File: config.mk
export PLATFORM = ihp-sg13g2
export DESIGN_NAME = fetch_unit
export DESIGN_NICKNAME = d
export VERILOG_FILES = /design/src/rtl/fetch_pkg.sv /design/src/rtl/fetch_fifo.sv /design/src/rtl/fetch_unit.sv
export SDC_FILE = /design/constraint.sdc
export NUM_CORES = 1
export LEC_CHECK = 0
export BUFFER_PORTS_ARGS = -buffer_cell sg13g2_buf_1
export CAP_MARGIN = 20
export CORE_UTILIZATION = 53
export DETAILED_ROUTE_END_ITERATION = 12
export PLACE_DENSITY = 0.76
export SLEW_MARGIN = 20
export SYNTH_ARGS = -nofsm -noshare
export SYNTH_HDL_FRONTEND = slang
export SYNTH_SLANG_ARGS = --single-unit
File: constraint.sdc
create_clock -name clk -period 1.4 [get_ports clk]
set_input_delay 0.28 -clock clk [delete_from_list [all_inputs] [get_ports clk]]
set_output_delay 0.28 -clock clk [all_outputs]
set_load 0.02 [all_outputs]
File: src/rtl/fetch_pkg.sv
// Shared types for the instruction fetch engine: FSM states and the
// prefetch FIFO entry that pairs each instruction with its word address.
package fetch_pkg;

    localparam int FETCH_ADDR_W = 16;
    localparam int FETCH_DATA_W = 16;

    typedef enum logic [1:0] {
        ST_IDLE,
        ST_REQ,
        ST_WAIT,
        ST_DISCARD
    } fetch_state_e;

    typedef struct packed {
        logic [FETCH_ADDR_W-1:0] addr;
        logic [FETCH_DATA_W-1:0] data;
    } fetch_entry_t;

endpackage

File: src/rtl/fetch_fifo.sv
// Prefetch FIFO with flush. The head entry is held in registers so the
// decode stage sees a clean registered valid/data/address; a word pushed
// into an empty FIFO appears at the head on the following cycle.
module fetch_fifo import fetch_pkg::*; #(
    parameter int DEPTH = 4,
    parameter int CNT_W = $clog2(DEPTH) + 1
) (
    input  logic             clk,
    input  logic             rst_n,
    input  logic             flush_i,
    input  logic             push_i,
    input  fetch_entry_t     push_data_i,
    input  logic             pop_i,
    output logic [CNT_W-1:0] count_o,
    output logic             head_valid_o,
    output fetch_entry_t     head_o
);

    localparam int PTR_W = $clog2(DEPTH);

    fetch_entry_t     mem_q [DEPTH];
    logic [PTR_W-1:0] rd_q, rd_d, wr_q, wr_d;
    logic [CNT_W-1:0] count_q, count_d;
    logic             valid_q, valid_d;
    logic             pop_en, push_en;
    fetch_entry_t     head_q, head_d;

    // Next pointers, occupancy and head word; a flush overrides push and pop
    always_comb begin
        pop_en  = pop_i && (count_q != '0) && !flush_i;
        push_en = push_i && ((count_q != CNT_W'(DEPTH)) || pop_en) && !flush_i;
        rd_d    = rd_q + PTR_W'(pop_en);
        wr_d    = wr_q + PTR_W'(push_en);
        count_d = count_q + CNT_W'(push_en) - CNT_W'(pop_en);
        valid_d = (count_d != '0);
        head_d  = head_q;
        // When the incoming word becomes the head it is not in storage yet
        if (push_en && (count_q == CNT_W'(pop_en))) begin
            head_d = push_data_i;
        end else if (count_d != '0) begin
            head_d = mem_q[rd_d];
        end
        if (flush_i) begin
            rd_d    = '0;
            wr_d    = '0;
            count_d = '0;
            valid_d = 1'b0;
        end
    end

    // Entry storage, written only on an accepted push
    always_ff @(posedge clk) begin
        if (push_en) begin
            mem_q[wr_q] <= push_data_i;
        end
    end

    // Pointers, count and registered head
    always_ff @(posedge clk or negedge rst_n) begin
        if (!rst_n) begin
            rd_q    <= '0;
            wr_q    <= '0;
            count_q <= '0;
            valid_q <= 1'b0;
            head_q  <= '0;
        end else begin
            rd_q    <= rd_d;
            wr_q    <= wr_d;
            count_q <= count_d;
            valid_q <= valid_d;
            head_q  <= head_d;
        end
    end

    assign count_o      = count_q;
    assign head_valid_o = valid_q;
    assign head_o       = head_q;

endmodule

File: src/rtl/fetch_unit.sv
// Instruction fetch engine: issues one RAM word request at a time, stores
// each response with its address in the prefetch FIFO, and handles
// redirects by flushing the FIFO and discarding any in-flight response.
module fetch_unit import fetch_pkg::*; #(
    parameter int                ADDR_W   = FETCH_ADDR_W,
    parameter int                DATA_W   = FETCH_DATA_W,
    parameter int                DEPTH    = 4,
    parameter logic [ADDR_W-1:0] RESET_PC = '0,
    parameter int                TIMEOUT  = 255
) (
    input  logic              clk,
    input  logic              rst,
    input  logic              en_in,
    output logic              en_ram_out,
    output logic [ADDR_W-1:0] addr,
    input  logic              en_ram_in,
    input  logic [DATA_W-1:0] ins,
    input  logic              jump,
    input  logic [ADDR_W-1:0] jump_addr,
    output logic              ins_valid,
    output logic [DATA_W-1:0] ins_out,
    output logic [ADDR_W-1:0] ins_addr,
    input  logic              ins_ready,
    output logic              resp_err
);

    localparam int CNT_W = $clog2(DEPTH) + 1;
    localparam int TMO_W = (TIMEOUT < 1) ? 1 : $clog2(TIMEOUT + 1);

    fetch_state_e      state_q;
    logic [ADDR_W-1:0] pc_q, addr_q;
    logic              en_ram_out_q, resp_err_q;
    logic [TMO_W-1:0]  tmo_q;
    logic [CNT_W-1:0]  count;
    logic [CNT_W-1:0]  count_post;
    logic              push, pop, can_issue;
    fetch_entry_t      push_entry, head;

    assign push_entry = '{addr: pc_q, data: ins};

    // FIFO controls and the issue condition, evaluated on post-push/pop occupancy
    always_comb begin
        push       = (state_q == ST_WAIT) && en_ram_in && !jump;
        pop        = ins_valid && ins_ready && !jump;
        count_post = count + CNT_W'(push) - CNT_W'(pop);
        can_issue  = en_in && (count_post < CNT_W'(DEPTH)) && !jump;
    end

    // Fetch FSM with pc, timeout counter and registered RAM-side outputs
    always_ff @(posedge clk or negedge rst) begin
        if (!rst) begin
            state_q      <= ST_IDLE;
            pc_q         <= RESET_PC;
            addr_q       <= RESET_PC;
            en_ram_out_q <= 1'b0;
            tmo_q        <= '0;
            resp_err_q   <= 1'b0;
        end else begin
            en_ram_out_q <= 1'b0;
            if (en_ram_in && ((state_q == ST_IDLE) || (state_q == ST_REQ))) begin
                resp_err_q <= 1'b1;
            end
            unique case (state_q)
                ST_IDLE: begin
                    if (jump) begin
                        pc_q <= jump_addr;
                    end else if (can_issue) begin
                        state_q      <= ST_REQ;
                        en_ram_out_q <= 1'b1;
                        addr_q       <= pc_q;
                    end
                end
                ST_REQ: begin
                    tmo_q <= '0;
                    if (jump) begin
                        pc_q    <= jump_addr;
                        state_q <= ST_DISCARD;
                    end else begin
                        state_q <= ST_WAIT;
                    end
                end
                ST_WAIT: begin
                    if (en_ram_in) begin
                        tmo_q <= '0;
                        if (jump) begin
                            pc_q    <= jump_addr;
                            state_q <= ST_IDLE;
                        end else begin
                            pc_q <= pc_q + ADDR_W'(1);
                            if (can_issue) begin
                                state_q      <= ST_REQ;
                                en_ram_out_q <= 1'b1;
                                addr_q       <= pc_q + ADDR_W'(1);
                            end else begin
                                state_q <= ST_IDLE;
                            end
                        end
                    end else if (jump) begin
                        pc_q    <= jump_addr;
                        tmo_q   <= '0;
                        state_q <= ST_DISCARD;
                    end else if (tmo_q == TMO_W'(TIMEOUT)) begin
                        // Abandon the request; pc is kept so it is re-requested
                        resp_err_q <= 1'b1;
                        tmo_q      <= '0;
                        state_q    <= ST_IDLE;
                    end else begin
                        tmo_q <= tmo_q + TMO_W'(1);
                    end
                end
                ST_DISCARD: begin
                    if (jump) begin
                        pc_q <= jump_addr;
                    end
                    if (en_ram_in) begin
                        tmo_q   <= '0;
                        state_q <= ST_IDLE;
                    end else if (tmo_q == TMO_W'(TIMEOUT)) begin
                        resp_err_q <= 1'b1;
                        tmo_q      <= '0;
                        state_q    <= ST_IDLE;
                    end else begin
                        tmo_q <= tmo_q + TMO_W'(1);
                    end
                end
            endcase
        end
    end

    fetch_fifo #(
        .DEPTH (DEPTH),
        .CNT_W (CNT_W)
    ) u_fifo (
        .clk          (clk),
        .rst_n        (rst),
        .flush_i      (jump),
        .push_i       (push),
        .push_data_i  (push_entry),
        .pop_i        (pop),
        .count_o      (count),
        .head_valid_o (ins_valid),
        .head_o       (head)
    );

    assign en_ram_out = en_ram_out_q;
    assign addr       = addr_q;
    assign resp_err   = resp_err_q;
    assign ins_out    = head.data;
    assign ins_addr   = head.addr;

endmodule

# [Word level (Yosys, flattened, before mapping)]
# Memories as Yosys holds them, arrays and structs flattened.
# Index checks and enable logic that the tools add are counted.
[word_totals] reg_bits=84 ram_bits=128 in_bits=38 out_inout_bits=51 n_memories=1
[memory_table] memory="u_fifo.mem_q" words=4 word_bits=32 read_ports=1 rd_clocked_by_memory_dff=0 write_ports=1 line="fetch_fifo.sv:21" source="fetch_entry_t mem_q [DEPTH];"
[classes] n_addsub=8 magnitude_cmp=1 eq_ne=11 mux=43 reduce_logical=24
[ops] operator="$mux 16" count=8
[ops] operator="$mux 32" count=2
[ops] operator="$pmux 16 s2" count=2
[ops] operator="$mux 8" count=4
[ops] operator="$pmux 8 s3" count=1
[ops] operator="$add 16x1->16 const B" count=1
[ops] operator="$mux 2" count=8
[ops] operator="$mux 1" count=14
[ops] operator="$logic_and 1x1->1" count=12
[ops] operator="$ne 2x2->1 const B" count=5
[ops] operator="$reduce_bool 3->1" count=3
[ops] operator="$add 8x1->8 const B" count=1
[ops] operator="$eq 8x8->1 const B" count=1
[ops] operator="$pmux 2 s4" count=1
[ops] operator="$add 3x1->3" count=2
[ops] operator="$reduce_and 6->1" count=1
[ops] operator="$sub 3x1->3" count=2
[ops] operator="$add 2x1->2" count=2
[ops] operator="$eq 2x2->1 const B" count=2
[ops] operator="$pmux 1 s2" count=2
[ops] operator="$reduce_bool 2->1" count=2
[ops] operator="$eq 3x1->1" count=1
[ops] operator="$lt 3x3->1 const B" count=1
[ops] operator="$mux 3" count=1
[ops] operator="7 further kinds" count=8

# [Logic depth before layout (Yosys ltp)]
# Gate-level depths: netlist of run 1.
[logic_depth] ltp_word=12 mapped_depth=9 depth_no_buf=5

# [Cells and area by module]
# A second synthesis of run 1 with hierarchy kept.
[hier_totals] cells_unflattened=992 hier_area_um2=19234.3
[by_module_without_submodules] module="fetch_fifo" n_inst=1 cells_per_inst=751 area_each_um2=14976.0 seq_area_each_um2=8230.1
[by_module_without_submodules] module="fetch_unit" n_inst=1 cells_per_inst=241 area_each_um2=4258.3 seq_area_each_um2=2155.5

# [Least setup slack after synthesis of run 1]
# Ideal clock, no wire load.
[synth_path] path_type="flip-flop to flip-flop" start="reg u_fifo.valid_q (netlist: u_fifo.head_valid_o)" end="mem u_fifo.mem_q[0][21] (netlist name)" setup_time_ps=123 arrival_time_ps=1262 required_ps=1277 slack_ps=16 stages_incl_launch_ff=8 n_path_buf=2 synth_period_minus_slack_ps=1384 cell_sequence="dfrbpq_1 -> and2_1 -> buf_2 -> nor4_1 -> nand2b_2 -> nor4_2 -> buf_8 -> mux2_1"
[synth_between] elab_chain_len=9
[synth_rtl] element="from (decl)" line="fetch_fifo.sv:24" source="logic valid_q, valid_d;"
[synth_rtl] element="from (signal assigned)" line="fetch_fifo.sv:70" source="valid_q <= valid_d;"
[synth_rtl] element="$logic_and 1x1->1 (2 in series)" line="fetch_unit.sv:44" source="pop = ins_valid && ins_ready && !jump;"
[synth_rtl] element="$logic_and 1x1->1 (2 in series)" line="fetch_fifo.sv:30" source="pop_en = pop_i && (count_q != '0) && !flush_i;"
[synth_rtl] element="$logic_or 1x1->1" line="fetch_fifo.sv:31" source="push_en = push_i && ((count_q != CNT_W'(DEPTH)) || pop_en) && !flush_i;"
[synth_rtl] element="$logic_and 1x1->1 (2 in series)" line="fetch_fifo.sv:31"
[synth_rtl] element="$mux 1" line="fetch_fifo.sv:53" source="if (push_en) begin"
[synth_rtl] element="$mux 1 (implied by the code)" line="fetch_fifo.sv:54" source="mem_q[wr_q] <= push_data_i;"
[synth_rtl] element="to (decl)" line="fetch_fifo.sv:21"
# Every way passes these cells.

# [Worst setup path after layout of run 1]
[layout_path] start="reg u_fifo.rd_q[1]" end="reg u_fifo.head_q (netlist bit u_fifo.head_o[28])"
[layout_between] elab_chain_len=4
[layout_rtl] element="from (decl)" line="fetch_fifo.sv:22" source="logic [PTR_W-1:0] rd_q, rd_d, wr_q, wr_d;"
[layout_rtl] element="from (signal assigned)" line="fetch_fifo.sv:67" source="rd_q <= rd_d;"
[layout_rtl] element="$add 2x1->2" line="fetch_fifo.sv:32" source="rd_d = rd_q + PTR_W'(pop_en);"
[layout_rtl] element="$mem_v2 4x32"
[layout_rtl] element="$mux 32" line="fetch_fifo.sv:40" source="end else if (count_d != '0) begin"
[layout_rtl] element="$mux 32" line="fetch_fifo.sv:38" source="if (push_en && (count_q == CNT_W'(pop_en))) begin"
[layout_rtl] element="to (signal assigned)" line="fetch_fifo.sv:65" source="head_q <= '0;"
[layout_rtl] element="to (signal assigned)" line="fetch_fifo.sv:71" source="head_q <= head_d;"
[layout_rtl] element="to (decl)" line="fetch_fifo.sv:26" source="fetch_entry_t head_q, head_d;"
# Every way passes these cells. The select of a mux whose other input is x is not followed.
# A chain may end at the register's enable or synchronous reset.

==> results of run 1 <==
synthesized netlist by cell type:
cell,count,share of area [%]
sg13g2_a21o_1,1,0.059
sg13g2_a21oi_1,44,1.9
sg13g2_a221oi_1,3,0.20
sg13g2_a22oi_1,1,0.051
sg13g2_and2_1,34,1.4
sg13g2_and2_2,1,0.051
sg13g2_and3_1,4,0.24
sg13g2_and4_1,1,0.068
sg13g2_buf_1,62,2.1
sg13g2_buf_2,34,1.4
sg13g2_buf_4,9,0.61
sg13g2_buf_8,8,0.88
sg13g2_dfrbpq_1,212,49
sg13g2_inv_1,7,0.18
sg13g2_mux2_1,147,12
sg13g2_mux4_1,33,5.9
sg13g2_nand2_1,38,1.3
sg13g2_nand2_2,1,0.051
sg13g2_nand2b_1,36,1.5
sg13g2_nand2b_2,1,0.068
sg13g2_nand3_1,46,2.0
sg13g2_nand3b_1,2,0.12
sg13g2_nand4_1,8,0.41
sg13g2_nor2_1,81,2.8
sg13g2_nor2_2,1,0.051
sg13g2_nor2b_1,67,2.8
sg13g2_nor2b_2,1,0.059
sg13g2_nor3_1,70,3.0
sg13g2_nor3_2,3,0.23
sg13g2_nor4_1,4,0.20
sg13g2_nor4_2,2,0.20
sg13g2_o21ai_1,65,2.8
sg13g2_or2_1,34,1.4
sg13g2_or3_1,2,0.12
sg13g2_or4_1,31,2.1
sg13g2_tiehi,1,0.034
sg13g2_xnor2_1,18,1.2
sg13g2_xor2_1,20,1.4
state kept, by name, indices dropped and copies added (netlist names), 3 cells and up:
| register | cells |
|---|---|
| u_fifo.mem_q | 128 |
| addr | 16 |
| u_fifo.head_o | 32 |
| u_fifo.count_o | 3 |
| pc_q | 16 |
| tmo_q | 8 |
worst min-delay path: cells and delay by family:
kind / cells / cell delay, ns
buffers and inverters: 1 / 0.05
AOI/OAI and AO/OA: 1 / 0.04
and+or+nand+nor: 1 / 0.04
cells in the final DEF, fill, tap and decap left out, drive strengths merged, types with 37 or more instances in the layout:
cell    netlist  final
a21oi        44     44
mux2        147    147
o21ai        65     65
nor3         73     73
nand2        39     39
nand2b       37     37
tiehi         1    128
buf         113    338
nand3        46     46
dfrbpq      212    212
nor2         82     82
nor2b        68     68
cells by family (layout without fill, tap and decap cells):
group / after synthesis / after routing / synth area share, %
and+or+nand+nor: 468 / 468 / 20.2
buffers and inverters: 120 / 346 / 5.22
DFF: 212 / 212 / 48.6
AOI/OAI and AO/OA: 114 / 114 / 4.94
xor gates and xnor gates: 38 / 38 / 2.58
muxes: 180 / 180 / 18.4
other: 1 / 128 / 0.0340
area by class of cell:
| type | instances | area, um2 | share of cell area (%) |
|---|---|---|---|
| Clock buffer | 33 | 1390 | 5.36 |
| Clock inverter | 1 | 10.9 | 0.0420 |
| Inverter | 7 | 38.1 | 0.147 |
| Multi-Input combinational cell | 800 | 9890 | 38.2 |
| Sequential cell | 212 | 10400 | 40.1 |
| Tie cell | 128 | 929 | 3.59 |
| Timing Repair Buffer | 305 | 3250 | 12.6 |
power breakdown:
group,internal (uW),switching (uW),total (uW)
combinational,2280,2060,4350
clock,3160,1730,4890
sequential,10600,796,11400
total,16000,4590,20600
path summary, 6_finish.rpt:
kind,endpoint,slack [ns],cells after the start
worst min-delay path,pc_q[2]$_DFF_PN0_,0.15,3
worst max-delay path,u_fifo.head_o[28]$_DFFE_PN0P_,0.07,8
worst min register to register,tmo_q[7]$_DFFE_PN0P_,0.29,1
min in group asynchronous,tmo_q[1]$_DFFE_PN0P_,0.36,1
max in group asynchronous,u_fifo.head_o[10]$_DFFE_PN0P_,0.69,3
worst max register to register,u_fifo.head_o[28]$_DFFE_PN0P_,0.07,8
per-stage QoR:
step | setup slack, ns | cell area (um2) | instances
finish | 0.0659 | 25900 | 1486
global route | 0.000447 | 25900 | 1486
CTS | 0.00246 | 25800 | 1483
detailed placement | -0.174 | 24300 | 1446
global placement | -0.107 | 24300 | 1446
floorplan | 0.0157 | 22300 | 1260
layer usage:
| metal | track usage [%] | vias up | part of all wire [%] |
|---|---|---|---|
| Metal3 | 14.4 | 191 | 43 |
| Metal4 | 0.0392 | 0 | 2.4 |
| Metal1 | - | 4731 | - |
| Metal5 | 0 | - | 0 |
| Metal2 | 23.1 | 4030 | 55 |
timing repair:
item / CTS / global route
setup buffers: 3 / 4
resized for setup: 2 / 16
setup endpoints to repair: 70 / 116
pin swaps: 3 / 3
endpoints found under the hold margin: 0 / 0
==> report_table.html, run 1 <==
<table>
<tr><th>Metric</th><th>Value</th></tr>
<tr><th colspan="2">Status</th></tr>
<tr><td>Status</td><td>finished clean</td></tr>
<tr><th colspan="2">Layout</th></tr>
<tr><td>Number of nets at the end of the flow</td><td>1,524</td></tr>
<tr><td>Filler cells</td><td>1,805</td></tr>
<tr><td>Util after Layout</td><td>65.8%</td></tr>
<tr><td>Antenna diode count</td><td>0</td></tr>
<tr><td>Layout area overhead</td><td>21.3%</td></tr>
<tr><td>Share of layout cells above drive strength 1</td><td>10.4%</td></tr>
<tr><th colspan="2">Clock network</th></tr>
<tr><td>Clock H-tree levels</td><td>2</td></tr>
<tr><td>Quantity of hold-fixing buffers added after cts</td><td>0</td></tr>
<tr><td>Clock Tree Buf Depth</td><td>3</td></tr>
<tr><td>CTS Buf Count</td><td>32</td></tr>
<tr><td>Clock latency reported for the late side of the worst-skew pair</td><td>0.30 ns</td></tr>
<tr><td>Clock transition at the register clock pins on the worst setup and hold paths after CTS</td><td>0.03 ns</td></tr>
<tr><td>CTS Root Cell</td><td>sg13g2_buf_8</td></tr>
<tr><td>Clk sink count</td><td>212</td></tr>
<tr><td>TritonCTS clock tree</td><td>built</td></tr>
<tr><th colspan="2">Timing</th></tr>
<tr><td>Portion of the clock cycle consumed by the worst path in the final layout</td><td>95.3%</td></tr>
<tr><td>Setup-violating endpoint count in the final report</td><td>0</td></tr>
<tr><td>Number of max-slew violations in the final report</td><td>0</td></tr>
<tr><td>Max-fanout violation count</td><td>0</td></tr>
<tr><td>Setup repair after global routing missed its margin</td><td>no</td></tr>
<tr><td>Minimum clock period after layout</td><td>1.33 ns</td></tr>
<tr><td>Relative slew margins</td><td>87.3%</td></tr>
<tr><td>Count of endpoints failing hold in the final timing report</td><td>0</td></tr>
<tr><td>Worst Hold Slack</td><td>0.146 ns</td></tr>
<tr><td>Worst Tran Pin Value</td><td>0.319 ns</td></tr>
<tr><td>Post-Route Setup TNS</td><td>0 ns</td></tr>
<tr><td>Clock Skews</td><td>0.00757 ns</td></tr>
<tr><td>Maximum clock rate</td><td>750 MHz</td></tr>
<tr><th colspan="2">Synth</th></tr>
<tr><td>Number of distinct library cells after synthesis</td><td>38</td></tr>
<tr><td>Mapped Area</td><td>21,400 um2</td></tr>
<tr><td>Syn. warnings</td><td>1</td></tr>
<tr><td>Mean instance size in the synthesized netlist</td><td>18.9 um2</td></tr>
<tr><td>Instance count of the mapped netlist</td><td>1,133</td></tr>
<tr><td>Number of register bits inferred by synthesis</td><td>212</td></tr>
<tr><td>Sequential share of the synthesized area</td><td>48.6%</td></tr>
<tr><th colspan="2">GRT</th></tr>
<tr><td>Total global routing overflow</td><td>0</td></tr>
<tr><td>Maximum number of pins on one net before global-route repair</td><td>9</td></tr>
<tr><td>Vias in the first global route</td><td>9,317</td></tr>
<tr><td>GRT Util Overall</td><td>9.18%</td></tr>
<tr><td>Wire length of the first global-routing pass</td><td>61.9 mm</td></tr>
<tr><td>Antenna violations before repair</td><td>0</td></tr>
<tr><th colspan="2">Pwr</th></tr>
<tr><td>Leakage</td><td>1.04 uW</td></tr>
<tr><td>Worst supply voltage drop on vdd</td><td>19,300 uV</td></tr>
<tr><td>Overall power</td><td>20,600 uW</td></tr>
<tr><td>Pwr dens</td><td>796 nW/um2</td></tr>
<tr><th colspan="2">Flow run</th></tr>
<tr><td>Number of maximum-capacitance violations</td><td>0</td></tr>
<tr><th colspan="2">Place</th></tr>
<tr><td>RD Place Congestion</td><td>0.525</td></tr>
<tr><td>Number of port buffers</td><td>88</td></tr>
<tr><td>Detail Placement HPWL</td><td>29.9 mm</td></tr>
<tr><th colspan="2">Detailed routing</th></tr>
<tr><td>Detailed Route WL</td><td>38.9 mm</td></tr>
<tr><td>DR WL Metal3</td><td>16.8 mm</td></tr>
<tr><td>Router iterations before antenna repair</td><td>5</td></tr>
<tr><td>Detail Route Antenna Nets</td><td>0</td></tr>
<tr><td>Starting DRT DRC Count</td><td>511</td></tr>
<tr><td>Final routed wire length divided by cell count</td><td>26.2 um</td></tr>
<tr><td>Vias per cell</td><td>6.02</td></tr>
<tr><td>Total routed wire length on the Metal2 layer</td><td>21.3 mm</td></tr>
<tr><td>Detail Route Metal4 WL</td><td>919 um</td></tr>
<tr><td>Number of design rule violations left after detail routing</td><td>0</td></tr>
<tr><td>Total vias in the final route</td><td>8,952</td></tr>
<tr><th colspan="2">Setup path</th></tr>
<tr><td>Library cell contributing the largest single delay on the critical path</td><td>sg13g2_dfrbpq_2</td></tr>
<tr><td>Most used cell, CP</td><td>sg13g2_buf_8</td></tr>
<tr><td>Critical Path Start Type</td><td>flop</td></tr>
<tr><td>Top Family by Delay on Critical Path</td><td>simple AND/OR/NAND/NOR gates</td></tr>
<tr><td>Setup CP Type</td><td>reg2reg</td></tr>
<tr><td>Required arrival time at the worst endpoint</td><td>1.57 ns</td></tr>
<tr><td>Critical Path Sink Type</td><td>flop</td></tr>
<tr><td>Number of buffers and inverters on the critical path</td><td>3</td></tr>
<tr><td>Launching point of the worst reg2reg path</td><td>u_fifo.rd_q[1]$_DFF_PN0_</td></tr>
<tr><td>Critical-path cell list</td><td>buf_8 -&gt; buf_8 -&gt; buf_1 -&gt; nor2_1 -&gt; or2_1 -&gt; mux4_1 -&gt; or4_1 -&gt; a21oi_1</td></tr>
<tr><td>Delay of the slowest cell on the worst path</td><td>0.22 ns</td></tr>
<tr><td>Beginning of the critical path</td><td>u_fifo.rd_q[1]$_DFF_PN0_</td></tr>
<tr><td>Crit-path max FO</td><td>8</td></tr>
<tr><td>Crit path DAT</td><td>1.51 ns</td></tr>
<tr><th colspan="2">Hold path</th></tr>
<tr><td>Hold path startpoint</td><td>jump_addr[2]</td></tr>
<tr><td>Hold Path Class</td><td>in2reg</td></tr>
<tr><th colspan="2">Floorplan</th></tr>
<tr><td>Number of placement rows</td><td>52</td></tr>
<tr><td>Initial core utilization</td><td>54.3%</td></tr>
<tr><td>Die Wd</td><td>236 um</td></tr>
<tr><td>Y dimension of the die</td><td>236 um</td></tr>
<tr><td>Die area</td><td>55,600 um2</td></tr>
<tr><td>Area of the core</td><td>39,300 um2</td></tr>
<tr><td>Top-level port count</td><td>89</td></tr>
<tr><td>Inserted tap cell count</td><td>0</td></tr>
</table>
No activity file was read; power rests on OpenSTA's default activity.
==> inputs of run 2 (changes only) <==
--- a/config.mk
+++ b/config.mk
@@ -9,7 +9,8 @@
 export CAP_MARGIN = 20
 export CORE_UTILIZATION = 53
 export DETAILED_ROUTE_END_ITERATION = 12
-export PLACE_DENSITY = 0.76
+export PLACE_DENSITY = 0.87
+export RECOVER_POWER = 100
 export SLEW_MARGIN = 20
 export SYNTH_ARGS = -nofsm -noshare
 export SYNTH_HDL_FRONTEND = slang
==> run 2 against run 1 <==
Effect of this change: sequential power hardly changed; global-route usage is 0.35 points higher; register-to-register slack worse by 0.06 ns; critical path depth stayed put; final area is 0.90% lower; sequential cell count stayed put; clock-buffer cell count stayed put; final cell count is 0.74% lower; fmax is 4.0% lower; clock skew is 0.0031 ns lower; largest cell class unchanged.
==> report_table.html, run 2 (synthesis results as in run 1) <==
<table>
<tr><th>Metric</th><th>Value</th></tr>
<tr><th colspan="2">Status</th></tr>
<tr><td>Status</td><td>finished clean</td></tr>
<tr><th colspan="2">Layout</th></tr>
<tr><td>Share of layout cells above drive strength 1</td><td>9.83% (-0.60 points)</td></tr>
<tr><td>Util after Layout</td><td>65.2% (-0.59 points)</td></tr>
<tr><td>Number of nets at the end of the flow</td><td>1,513 (-0.72%)</td></tr>
<tr><td>Layout area overhead</td><td>20.2%</td></tr>
<tr><td>Antenna diode count</td><td>0 (unchanged)</td></tr>
<tr><td>Most frequent cells in the layout</td><td>209 x sg13g2_dfrbpq_1, 202 x sg13g2_buf_1, 147 x sg13g2_mux2_1</td></tr>
<tr><td>Register with the most flip-flops</td><td>u_fifo.mem_q</td></tr>
<tr><td>Max FFs per register</td><td>128 (unchanged)</td></tr>
<tr><td>Most common cell after layout, fill and taps aside</td><td>sg13g2_dfrbpq_1</td></tr>
<tr><th colspan="2">Setup path</th></tr>
<tr><td>Required arrival time at the worst endpoint</td><td>1.56 ns (about the same)</td></tr>
<tr><td>Number of buffers and inverters on the critical path</td><td>3 (unchanged)</td></tr>
<tr><td>Critical-path cell list</td><td>nand3b_1 -&gt; buf_4 -&gt; buf_2 -&gt; nor3_2 -&gt; buf_1 -&gt; nand2_1 -&gt; xor2_1 -&gt; o21ai_1</td></tr>
<tr><td>Capturing element of the worst setup path</td><td>pc_q[14]$_DFF_PN0_</td></tr>
<tr><td>Setup CP Type</td><td>reg2reg</td></tr>
<tr><td>Top Family by Delay on Critical Path</td><td>simple AND/OR/NAND/NOR gates</td></tr>
<tr><td>Capturing point of the worst reg2reg path</td><td>pc_q[14]$_DFF_PN0_</td></tr>
<tr><td>Critical Path Start Type</td><td>flop</td></tr>
<tr><td>Delay of the slowest cell on the worst path</td><td>0.21 ns (about the same)</td></tr>
<tr><td>Library cell contributing the largest single delay on the critical path</td><td>sg13g2_dfrbpq_2</td></tr>
<tr><td>Critical Path Sink Type</td><td>flop</td></tr>
<tr><td>Worst-case register-to-register setup slack</td><td>0.01 ns (-0.06 ns)</td></tr>
<tr><td>Beginning of the critical path</td><td>state_q[1]$_DFFE_PN0P_</td></tr>
<tr><td>Launching point of the worst reg2reg path</td><td>state_q[1]$_DFFE_PN0P_</td></tr>
<tr><td>Crit-path max FO</td><td>8 (unchanged)</td></tr>
<tr><td>Number of logic stages on the critical path including buffering</td><td>8 (unchanged)</td></tr>
<tr><td>Crit path DAT</td><td>1.55 ns (+0.04 ns)</td></tr>
<tr><td>Worst Reg-to-Reg Cells</td><td>8 (unchanged)</td></tr>
<tr><th colspan="2">Floorplan</th></tr>
<tr><td>Initial core utilization</td><td>54.3% (unchanged)</td></tr>
<tr><td>Top-level port count</td><td>89 (unchanged)</td></tr>
<tr><td>Y dimension of the die</td><td>236 um (unchanged)</td></tr>
<tr><td>Area of the core</td><td>39,300 um2 (unchanged)</td></tr>
<tr><td>Number of placement rows</td><td>52 (unchanged)</td></tr>
<tr><td>Die Wd</td><td>236 um (unchanged)</td></tr>
<tr><td>Die area</td><td>55,600 um2 (unchanged)</td></tr>
<tr><td>Inserted tap cell count</td><td>0 (unchanged)</td></tr>
<tr><th colspan="2">Timing</th></tr>
<tr><td>Worst Hold Slack</td><td>0.144 ns (-0.00194 ns)</td></tr>
<tr><td>Max-fanout violation count</td><td>0 (unchanged)</td></tr>
<tr><td>Setup-violating endpoint count in the final report</td><td>0 (unchanged)</td></tr>
<tr><td>Worst Tran Pin Value</td><td>0.322 ns (+0.00249 ns)</td></tr>
<tr><td>Minimum clock period after layout</td><td>1.39 ns (+0.0559 ns)</td></tr>
<tr><td>Count of endpoints failing hold in the final timing report</td><td>0 (unchanged)</td></tr>
<tr><td>Portion of the clock cycle consumed by the worst path in the final layout</td><td>99.3% (+4.0 points)</td></tr>
<tr><td>Maximum clock rate</td><td>719 MHz (-4.0%)</td></tr>
<tr><td>Number of max-slew violations in the final report</td><td>0 (unchanged)</td></tr>
<tr><td>Clock Skews</td><td>0.00445 ns (-0.00312 ns)</td></tr>
<tr><td>Relative slew margins</td><td>87.2% (-0.099 points)</td></tr>
<tr><th colspan="2">Clock network</th></tr>
<tr><td>Clock transition at the register clock pins on the worst setup and hold paths after CTS</td><td>0.03 ns (about the same)</td></tr>
<tr><td>Clock latency reported for the late side of the worst-skew pair</td><td>0.30 ns (about the same)</td></tr>
<tr><td>CTS Root Cell</td><td>sg13g2_buf_8</td></tr>
<tr><td>Clock H-tree levels</td><td>2 (unchanged)</td></tr>
<tr><td>CTS Buf Count</td><td>32 (unchanged)</td></tr>
<tr><td>Clk sink count</td><td>212 (unchanged)</td></tr>
<tr><td>Quantity of hold-fixing buffers added after cts</td><td>0 (unchanged)</td></tr>
<tr><td>TritonCTS clock tree</td><td>built</td></tr>
<tr><td>Clock Tree Buf Depth</td><td>3 (unchanged)</td></tr>
<tr><th colspan="2">Flow run</th></tr>
<tr><td>Number of maximum-capacitance violations</td><td>0 (unchanged)</td></tr>
<tr><th colspan="2">Detailed routing</th></tr>
<tr><td>Detailed Route WL</td><td>41.2 mm (+5.8%)</td></tr>
<tr><td>Number of design rule violations left after detail routing</td><td>0 (unchanged)</td></tr>
<tr><td>Vias per cell</td><td>6.20 (+2.8%)</td></tr>
<tr><td>Starting DRT DRC Count</td><td>532 (+4.1%)</td></tr>
<tr><td>Router iterations before antenna repair</td><td>4 (-1)</td></tr>
<tr><td>Detail Route Antenna Nets</td><td>0 (unchanged)</td></tr>
<tr><td>Total vias in the final route</td><td>9,138 (+2.1%)</td></tr>
<tr><td>Final routed wire length divided by cell count</td><td>27.9 um (+6.5%)</td></tr>
<tr><th colspan="2">GRT</th></tr>
<tr><td>Wire length of the first global-routing pass</td><td>63.8 mm (+3.1%)</td></tr>
<tr><td>Total global routing overflow</td><td>0 (unchanged)</td></tr>
<tr><td>Vias in the first global route</td><td>9,267 (-0.54%)</td></tr>
<tr><td>GRT Util Overall</td><td>9.53% (+0.35 points)</td></tr>
<tr><td>Maximum number of pins on one net before global-route repair</td><td>9 (unchanged)</td></tr>
<tr><td>Antenna violations before repair</td><td>0 (unchanged)</td></tr>
<tr><th colspan="2">Pwr</th></tr>
<tr><td>Pwr dens</td><td>812 nW/um2 (+2.0%)</td></tr>
<tr><td>Fraction of power spent switching nets</td><td>22.7% (+0.44 points)</td></tr>
<tr><td>Worst supply voltage drop on vdd</td><td>15,200 uV (-21%)</td></tr>
<tr><td>Cell-internal power</td><td>16,100 uW (+0.52%)</td></tr>
<tr><td>Portion of total power attributed to the clock network</td><td>23.5% (-0.2 points)</td></tr>
<tr><td>Proportion of power drawn by flip-flops and latches</td><td>54.6% (-0.6 points)</td></tr>
<tr><td>Combinational share of power</td><td>21.9% (+0.8 points)</td></tr>
<tr><td>Leakage</td><td>1.06 uW (+1.9%)</td></tr>
<tr><td>Net switching power</td><td>4730 uW (+3.1%)</td></tr>
<tr><th colspan="2">Place</th></tr>
<tr><td>RD Place Congestion</td><td>0.522 (-0.67%)</td></tr>
<tr><td>Number of port buffers</td><td>88 (unchanged)</td></tr>
<tr><td>Detail Placement HPWL</td><td>31.0 mm (+3.8%)</td></tr>
<tr><th colspan="2">Hold path</th></tr>
<tr><td>Hold Path Class</td><td>in2reg</td></tr>
</table>
[run 2: power by group through the flow]
| stage | combinational [uW] | clock, uW | sequential, uW |
|---|---|---|---|
| floorplan | 2730 | 0 | 11500 |
| global placement | 4310 | 0 | 11400 |
| detailed placement | 4480 | 0 | 11400 |
| CTS | 4530 | 4920 | 11400 |
| global route | 4940 | 5130 | 11500 |
| finish | 4560 | 4900 | 11400 |
[run 2: cell type report]
type                    count  area, um2
clock buffers              33       1390
inverters                   7       38.1
flip-flops and latches    212      10400
clock inverters             1       10.9
tie cells                 128        929
multi-input cells         800       9880
repair buffers            294       3030
fillers                  1761      13700
[run 2: repair_timing]
action                                  in CTS  in global routing
endpoints found under the setup margin       9                161
resized for setup                            2                 24
pin swaps                                    0                  5
setup buffers                                0                  5
[run 2: tightest hold or removal path, delay by kind of cell]
family	cells	cell delay, ns
AOI/OAI and AO/OA	1	0.04
buffers and inverters	1	0.05
and+or+nand+nor	1	0.04
[run 2: per-stage QoR]
stage                     TNS [ns]  area, um2  std cells  worst slack [ns]  power, uW
after global placement       -1.58      24100       1436           -0.0462      15700
final                            0      25700       1475            0.0100      20800
after floorplan                  0      22300       1260            0.0157      14200
after global routing        -0.233      25700       1475           -0.0532      21600
after detailed placement     -6.93      24100       1436           -0.0638      15900
after CTS                        0      25500       1470           0.00795      20800
[run 2: how the worst min path moves through the flow]
stage,cells past startpoint,slack [ns],to,start
finish,3,0.14,pc_q[10]$_DFF_PN0_,jump_addr[10]
detailed placement,1,0.29,tmo_q[5]$_DFFE_PN0P_,tmo_q[5]$_DFFE_PN0P_
global route,3,0.13,pc_q[10]$_DFF_PN0_,jump_addr[10]
CTS,3,0.13,pc_q[4]$_DFF_PN0_,jump_addr[4]
global placement,1,0.28,tmo_q[7]$_DFFE_PN0P_,tmo_q[7]$_DFFE_PN0P_
floorplan,1,0.27,tmo_q[5]$_DFFE_PN0P_,tmo_q[5]$_DFFE_PN0P_
[run 2: metal layers]
metal	up-vias	global-route usage, %	part of all wire [%]	wire length (um)
Metal5	-	0	0	0
Metal4	0	0.376	4.1	1690
Metal3	260	14.2	42	17100
Metal2	4171	24.6	54	22400
Metal1	4707	-	-	-
